--- config.mk ---
export PLATFORM = asap7
export DESIGN_NAME = act_vec_collector
export DESIGN_NICKNAME = d
export VERILOG_FILES = /design/src/rtl/act_vec_collector.sv
export SDC_FILE = /design/constraint.sdc
export NUM_CORES = 2
export LEC_CHECK = 0
export BUFFER_PORTS_ARGS = -buffer_cell BUFx2_ASAP7_75t_R
export CAP_MARGIN = 20
export CORE_MARGIN = 2
export CORE_UTILIZATION = 58
export CORNER = WC
export CTS_CLUSTER_DIAMETER = 15
export DETAILED_ROUTE_END_ITERATION = 8
export PLACE_DENSITY = 0.79
export SYNTH_ARGS = -nofsm -noshare
export SYNTH_HDL_FRONTEND = slang
export SYNTH_SLANG_ARGS = --single-unit
--- constraint.sdc ---
# times in ps, capacitances in fF
create_clock -name clk -period 1480 [get_ports clk]
set_clock_uncertainty 5 [all_clocks]
set_input_delay 148 -clock clk [delete_from_list [all_inputs] [get_ports clk]]
set_output_delay 148 -clock clk [all_outputs]
set_load 2 [all_outputs]
--- src/rtl/act_vec_collector.sv ---
// act_vec_collector: reassembles lane-valid bus into vectors and queues them in a FIFO; ACT_COLLECT_ZERO_CNT_EN adds per-vector zero-lane count
module act_vec_collector #(
  parameter int BUS_NUM          = 64,
  parameter int FIXED_DATA_WIDTH = 8,
  parameter int FIFO_DEPTH       = 4,
  parameter int CNT_WIDTH        = $clog2(FIFO_DEPTH) + 1
) (
  input  logic                                 clk,
  input  logic                                 rst_n,
  input  logic                                 clr,
  input  logic                                 flush,
  input  logic [BUS_NUM*FIXED_DATA_WIDTH-1:0]  in_fixed_data,
  input  logic [BUS_NUM-1:0]                   in_fixed_data_vld,
  output logic [BUS_NUM*FIXED_DATA_WIDTH-1:0]  out_vec_data,
  output logic                                 out_vec_vld,
  input  logic                                 out_vec_rdy,
  output logic                                 out_vec_partial,
  output logic [CNT_WIDTH-1:0]                 fifo_count,
  output logic                                 err_overflow,
  output logic                                 err_collision
`ifdef ACT_COLLECT_ZERO_CNT_EN
  ,
  output logic [$clog2(BUS_NUM+1)-1:0]         out_vec_zero_cnt
`endif
);
  localparam int W  = FIXED_DATA_WIDTH;
  localparam int DW = BUS_NUM * W;
  localparam int PW = $clog2(FIFO_DEPTH);
  localparam logic [CNT_WIDTH-1:0] DEPTH = CNT_WIDTH'(FIFO_DEPTH);
  logic [DW-1:0]         stg_data_q, stg_data_d, nxt_data, push_data;
  logic [BUS_NUM-1:0]    stg_mask_q, stg_mask_d, nxt_mask;
  logic [DW-1:0]         mem_q [FIFO_DEPTH];
  logic [DW-1:0]         mem_d [FIFO_DEPTH];
  logic [FIFO_DEPTH-1:0] part_q, part_d;
  logic [PW-1:0]         wr_ptr_q, wr_ptr_d, rd_ptr_q, rd_ptr_d;
  logic [CNT_WIDTH-1:0]  count_q, count_d;
  logic                  ovf_q, ovf_d, coll_q, coll_d;
  logic                  full, push, pop, accept;
`ifdef ACT_COLLECT_ZERO_CNT_EN
  localparam int ZW = $clog2(BUS_NUM + 1);
  logic [ZW-1:0] zc_q [FIFO_DEPTH];
  logic [ZW-1:0] zc_d [FIFO_DEPTH];
  logic [ZW-1:0] push_zc;
`endif
  always_comb begin
    nxt_mask = stg_mask_q | in_fixed_data_vld;
    nxt_data = '0;
    push_data = '0;
`ifdef ACT_COLLECT_ZERO_CNT_EN
    push_zc = '0;
`endif
    for (int i = 0; i < BUS_NUM; i++) begin
      nxt_data[i*W +: W] = in_fixed_data_vld[i] ? in_fixed_data[i*W +: W] : stg_data_q[i*W +: W];
      push_data[i*W +: W] = nxt_mask[i] ? nxt_data[i*W +: W] : '0;
`ifdef ACT_COLLECT_ZERO_CNT_EN
      push_zc = push_zc + ZW'(push_data[i*W +: W] == '0);
`endif
    end
    full = &nxt_mask;
    push = full | (flush & |nxt_mask);
    pop = out_vec_vld & out_vec_rdy;
    // a full FIFO still accepts when its head leaves on the same edge
    accept = push & ((count_q != DEPTH) | pop);
    stg_data_d = push ? '0 : nxt_data;
    stg_mask_d = push ? '0 : nxt_mask;
    mem_d = mem_q;
    part_d = part_q;
`ifdef ACT_COLLECT_ZERO_CNT_EN
    zc_d = zc_q;
    if (accept) zc_d[wr_ptr_q] = push_zc;
`endif
    if (accept) begin
      mem_d[wr_ptr_q] = push_data;
      part_d[wr_ptr_q] = !full;
    end
    wr_ptr_d = wr_ptr_q + PW'(accept);
    rd_ptr_d = rd_ptr_q + PW'(pop);
    count_d = count_q + CNT_WIDTH'(accept) - CNT_WIDTH'(pop);
    ovf_d = ovf_q | (push & !accept);
    coll_d = coll_q | |(in_fixed_data_vld & stg_mask_q);
    if (clr) begin
      stg_data_d = '0;
      stg_mask_d = '0;
      wr_ptr_d = '0;
      rd_ptr_d = '0;
      count_d = '0;
      ovf_d = 1'b0;
      coll_d = 1'b0;
    end
  end
  always_ff @(posedge clk or negedge rst_n) begin
    if (!rst_n) begin
      stg_data_q <= '0;
      stg_mask_q <= '0;
      for (int i = 0; i < FIFO_DEPTH; i++) mem_q[i] <= '0;
`ifdef ACT_COLLECT_ZERO_CNT_EN
      for (int i = 0; i < FIFO_DEPTH; i++) zc_q[i] <= '0;
`endif
      part_q <= '0;
      wr_ptr_q <= '0;
      rd_ptr_q <= '0;
      count_q <= '0;
      ovf_q <= 1'b0;
      coll_q <= 1'b0;
    end else begin
      stg_data_q <= stg_data_d;
      stg_mask_q <= stg_mask_d;
      mem_q <= mem_d;
`ifdef ACT_COLLECT_ZERO_CNT_EN
      zc_q <= zc_d;
`endif
      part_q <= part_d;
      wr_ptr_q <= wr_ptr_d;
      rd_ptr_q <= rd_ptr_d;
      count_q <= count_d;
      ovf_q <= ovf_d;
      coll_q <= coll_d;
    end
  end
  assign out_vec_data = mem_q[rd_ptr_q];
  assign out_vec_partial = part_q[rd_ptr_q];
  assign out_vec_vld = count_q != '0;
  assign fifo_count = count_q;
  assign err_overflow = ovf_q;
  assign err_collision = coll_q;
`ifdef ACT_COLLECT_ZERO_CNT_EN
  assign out_vec_zero_cnt = zc_q[rd_ptr_q];
`endif
endmodule
# ---- After elaboration in Yosys (flattened, before gate mapping)
# Cells that the tools add are included.
# W data, S select, Z words.
dict set report op_classes {
  n_eq_ne 1
  magnitude_cmp 6
  n_reduce_logical 8
  n_bitwise 12
  muxes 148
  add_sub_neg 4
}
# op n
set ops {}
lappend ops {{$mux W512} 5}
lappend ops {{$bwmux W2048} 1}
lappend ops {{$bmux W512 S2} 1}
lappend ops {{$demux W512 S2} 1}
lappend ops {{$mux W8} 128}
lappend ops {{$mux W64} 2}
lappend ops {{$reduce_or A64 Y1} 2}
lappend ops {{$and A64 B64 Y64} 1}
lappend ops {{$or A64 B64 Y64} 1}
lappend ops {{$reduce_and A64 Y1} 1}
lappend ops {{$ge A3 B3 Y1 const B} 2}
lappend ops {{$lt A2 B3 Y1 const B} 2}
lappend ops {{$not A2 Y3} 2}
lappend ops {{$add A2 B1 Y2} 2}
lappend ops {{$and A1 B1 Y1} 4}
lappend ops {{$bwmux W4} 1}
lappend ops {{$mux W1} 4}
lappend ops {{$mux W2} 2}
lappend ops {{$or A1 B1 Y1} 4}
lappend ops {{$add A3 B1 Y3} 1}
lappend ops {{$lt A3 B1 Y1 const B} 1}
lappend ops {{$mux W3} 1}
lappend ops {{$ne A3 B3 Y1 const B} 1}
lappend ops {{$reduce_bool A3 Y1} 1}
lappend ops {{other kinds (6)} 8}
dict set report totals {
  regBits 2637
  output_inout_bits 519
  in_bits 581
  wordCells 191
}

# ---- Logic depth before layout (Yosys ltp)
dict set report depth {
  depth_word 9
  ltp_mapped 13
  mapped_depth_nobuf 13
}

# ---- Worst setup path before layout
# Ideal clock, no wire load.
dict set report synth_path {
  path_type {input port to flip-flop}
  startpoint {input in_fixed_data_vld[22]}
  endpoint {register count_q[2], in the netlist fifo_count[2]}
  setup_ps 34.1
  setup_slack_ps 738.6
  t_arrival_ps 702.4
  n_path_buf 0
  stages 13
  required_ps 1440.9
  path_cell_list {INVx3 > AND4x1 > AND5x1 > AND5x1 > AND4x1 > AO211x2 > NAND2x1 > NOR2x1 > OAI21x1 > FAx1 > XNOR2x2 > XNOR2x2 > AND2x2}
}
dict set report synth_between {
  elab_chain_len 8
  word_cells_on_any_way 9
  cone_classes {2 x add/sub; 1 x mux; 4 x bitwise; 2 x reduce/logical}
}
# item line
set synth_rtl {}
lappend synth_rtl {{start: declaration} 13} ;# input logic [BUS_NUM-1:0] in_fixed_data_vld,
lappend synth_rtl {{$or A64 B64 Y64 *} 46} ;# nxt_mask = stg_mask_q | in_fixed_data_vld;
lappend synth_rtl {{$reduce_or A64 Y1} 60} ;# push = full | (flush & |nxt_mask);
lappend synth_rtl {{$and A1 B1 Y1} 60}
lappend synth_rtl {{$or A1 B1 Y1 *} 60}
lappend synth_rtl {{$and A1 B1 Y1 *} 63} ;# accept = push & ((count_q != DEPTH) | pop);
lappend synth_rtl {{$add A3 B1 Y3 *} 78} ;# count_d = count_q + CNT_WIDTH'(accept) - CNT_WIDTH'(pop);
lappend synth_rtl {{$sub A3 B1 Y3 *} 78}
lappend synth_rtl {{$mux W3 *} 81} ;# if (clr) begin
lappend synth_rtl {{net count_d[2]} 36} ;# logic [CNT_WIDTH-1:0] count_q, count_d;
lappend synth_rtl {{end signal: assignment} 115} ;# count_q <= count_d;
lappend synth_rtl {{end: declaration} 36}
# Mark *: on every way through the listed nets, which the timed path passes. The rest lies on a longest branch.
# A chain may end at the register's enable or synchronous reset.

# ---- Worst setup path after layout
dict set report layout_path {
  startpoint {register rd_ptr_q[0]}
  endpoint {output out_vec_data[27]}
}
dict set report layout_between {
  elab_chain_len 4
}
# item line
set layout_rtl {}
lappend layout_rtl {{start: declaration} 35} ;# logic [PW-1:0] wr_ptr_q, wr_ptr_d, rd_ptr_q, rd_ptr_d;
lappend layout_rtl {{start signal: assignment} 114} ;# rd_ptr_q <= rd_ptr_d;
lappend layout_rtl {{$not A2 Y3 (not written as such)} 120} ;# assign out_vec_data = mem_q[rd_ptr_q];
lappend layout_rtl {{$bmux W512 S2} 120}
lappend layout_rtl {{$mux W512 (not written as such) (2 in series)} 120}
lappend layout_rtl {{end: declaration} 14} ;# output logic [BUS_NUM*FIXED_DATA_WIDTH-1:0] out_vec_data,
# No other way between the ends. The select of a mux whose other input is x is not followed.

==> results.ini <==
[clocking]
cts_tree = built
htree_levels = 4
clock_latency_ps = 178
cts_buffers = 153
cts.sinks = 2637
cts.repair.resized = 0
cts-root-buf = BUFx16f
path_clk_slew_ps = 25
cts_buffer_depth = 4

[timing]
finalSetupTns_ps = 0
final_hold_viol_count = 0
setup_viol = 0
layout_min_cycle_time_ps = 1115
grt_setup_unrepaired = false
maxSlewHeadroom_pct = -10.5
tightest_slew_ps = 353
slew_violations = 62
fmax_mhz = 897
hold_ws_ps = 20.8
final.period_utilization_pct = 75.4

[logic_synthesis]
synth_cell_types = 31
synth_area_leaders = DFFASRHQNx1 49%, NAND2x1 13%, OA21x2 11%
ys_ff_latch = 2637
syn_area_per_cell_um2 = 0.142
synth_top_area_share_pct = 49.3
ys.flop_type = DFFASRHQNx1
ys_warn_count = 1
async_reset_ff_share_pct = 100
yosysTopAreaCell = DFFASRHQNx1
ys_seq_area_share_pct = 49.3
syn_area_um2 = 2030
synthCells = 14300

[outcome]
outcome = finished, violations left
violations = max-slew violations

[worst_setup_path]
path_delay_family = buffers and inverters
path_class = flip-flop to output pin
crit_slowest_cell = BUFx5
cp-end-kind = output pin
crit_chain = BUFx5 > BUFx5 > BUFx5 > BUFx5 > AO21x1 > BUFx2
path_buf_inv = 5
path_common_cell = BUFx5
required_ps = 1327
reg2reg_slack_ps = 522
critPathArrivalTime_ps = 962
cp_max_fo = 67
max_stage_delay_ps = 141
crit_path_start_kind = flip-flop

[job]
cap_violations = 0

[layout]
syn_to_final_growth_pct = 10.8
final_common_cell = NAND2x1
fin_nets = 17800
num_antenna_cells = 0
final_cell_mix = 3,072 x NAND2x1, 2,637 x DFFASRHQNx1, 2,637 x TIEHIx1
drive_gt1_share_pct = 29.6

[power]
seqPwrFrac_pct = 39.3
vdd_drop_max_mv = 1.95
sw_frac_of_total_pct = 33.3
p_clk_share_pct = 19.8
p_int_uw = 5140
pwr-share-comb_pct = 40.9
p_leak_uw = 19.9
powerDensity_nw_per_um2 = 3440
power.switching_uw = 2570

[die]
std_cell_rows = 218
dieArea_um2 = 3990
io_pins = 1100
initial_core_util_pct = 58.3
die_w_um = 63.1
core_area_um2 = 3480
fp.dieH_um = 63.1

[global_routing]
grt_pass1_wl_um = 75600
grt_util_all_layers_pct = 15.1
use_m3_pct = 29.9
grt_pass1_vias = 121000
grt_start_max_net_pins = 99
globalRouteOverflowTotal = 0
grtUsagem4_pct = 6.59
top_usage_layer = M2
grt_use_m2_pct = 34.4

[routing]
vias = 142000
wirelength_um = 52100
viasPerCell = 7.86
antenna_left = 0
drc = 0
wl_per_cell_um = 2.89
drt_iter0_drc = 4245
drt_first_pass_iters = 5

[placement]
portBuffers = 1099
dpl.hpwl_um = 37000
routabilityCongestion = 0.609

[worst_hold_path]
hold_path.class = input pin to flip-flop

## registers in the layout (all words and copies together), names as in the netlist
signal / cells
stg_data_q: 512
part_q: 4
rd_ptr_q: 2
err_collision: 1
err_overflow: 1
mem_q: 2048
stg_mask_q: 64
wr_ptr_q: 2
fifo_count: 3
## path summary, 6_finish.rpt
check,start,endpoint,cells past startpoint
min in group asynchronous,rst_n,mem_q[366]$_DFFE_PN0P_,3
worst max register to register,stg_mask_q[4]$_DFF_PN0_,mem_q[373]$_DFFE_PN0P_,9
worst max-delay path,rd_ptr_q[0]$_DFF_PN0_,out_vec_data[27],6
worst min-delay path,in_fixed_data[335],stg_data_q[335]$_DFF_PN0_,2
worst min register to register,mem_q[90]$_DFFE_PN0P_,mem_q[90]$_DFFE_PN0P_,2
max in group asynchronous,rst_n,stg_data_q[55]$_DFF_PN0_,6
## power by group through the flow
stage	clock [uW]	sequential, uW	combinational, uW
2_1_floorplan	0	3000	2480
3_3_place_gp	0	3050	3100
3_5_place_dp	0	3050	3130
4_1_cts	1530	3030	3160
5_1_grt	1580	3070	3310
6_report	1530	3030	3160
## Yosys cell counts (all sizes together), types with 2 or more instances
master and n:
AND5 9, AO22 537, NAND2 3072, OA211 1015, OR2 4, AND4 21, OA21 2117, BUF 1496
AND2 31, AND3 9, DFFASRHQN 2637, OR4 7, AO21 1058, OR5 8, AO221 15, OAI21 2
INV 1651, NOR2 601, OR3 4, XNOR2 6
## stage by stage
stage | cells | worst slack (ps) | util (%) | total power [uW] | cell area, um2
2_1_floorplan | 16900 | 739 | - | 5470 | 2140
3_3_place_gp | 17400 | 375 | 61.7 | 6150 | 2140
6_report | 18000 | 365 | 64.7 | 7730 | 2250
4_1_cts | 18000 | 345 | 64.7 | 7720 | 2250
5_1_grt | 18000 | 323 | 64.7 | 7970 | 2250
3_5_place_dp | 17400 | 366 | 61.7 | 6190 | 2140
## kinds of logic (layout without fill, tap and decap cells)
kind of cell / after synthesis / in the layout / share of synthesized area (%)
buffers and inverters: 3147 / 3552 / 9.73
and+or+nand+nor: 3766 / 3766 / 16.3
AOI/OAI and AO/OA: 4747 / 4747 / 24.7
other: 1 / 2637 / 0.00216
DFF: 2637 / 2637 / 49.3
xor gates and xnor gates: 6 / 6 / 0.0474
adders and majority gates: 1 / 1 / 0.0101
## per-layer routing
layer	part of all wire (%)	wire, um
M2	30	15900
M3	48	24800
M5	4.4	2310
M4	17	9050
M7	0.031	16
M6	0.15	77
## layout make-up
| type | instances | area [um2] |
|---|---|---|
| fillers | 18000 | 1230 |
| flip-flops and latches | 2637 | 1000 |
| multi-input cells | 8520 | 832 |
| repair buffers | 1627 | 127 |
| tie cells | 2637 | 115 |
| clock buffers | 231 | 77.8 |
| inverters | 1651 | 73.0 |
| well taps | 656 | 19.1 |
| clock inverters | 43 | 4.80 |
## what timing repair did
| action | 4_1_cts | 5_1_grt |
|---|---|---|
| hold endpoints to repair | 334 | 0 |
| setup buffers | 0 | 0 |
| hold buffers | 297 | 0 |
Note: power is estimated with default switching activity, not from simulation.
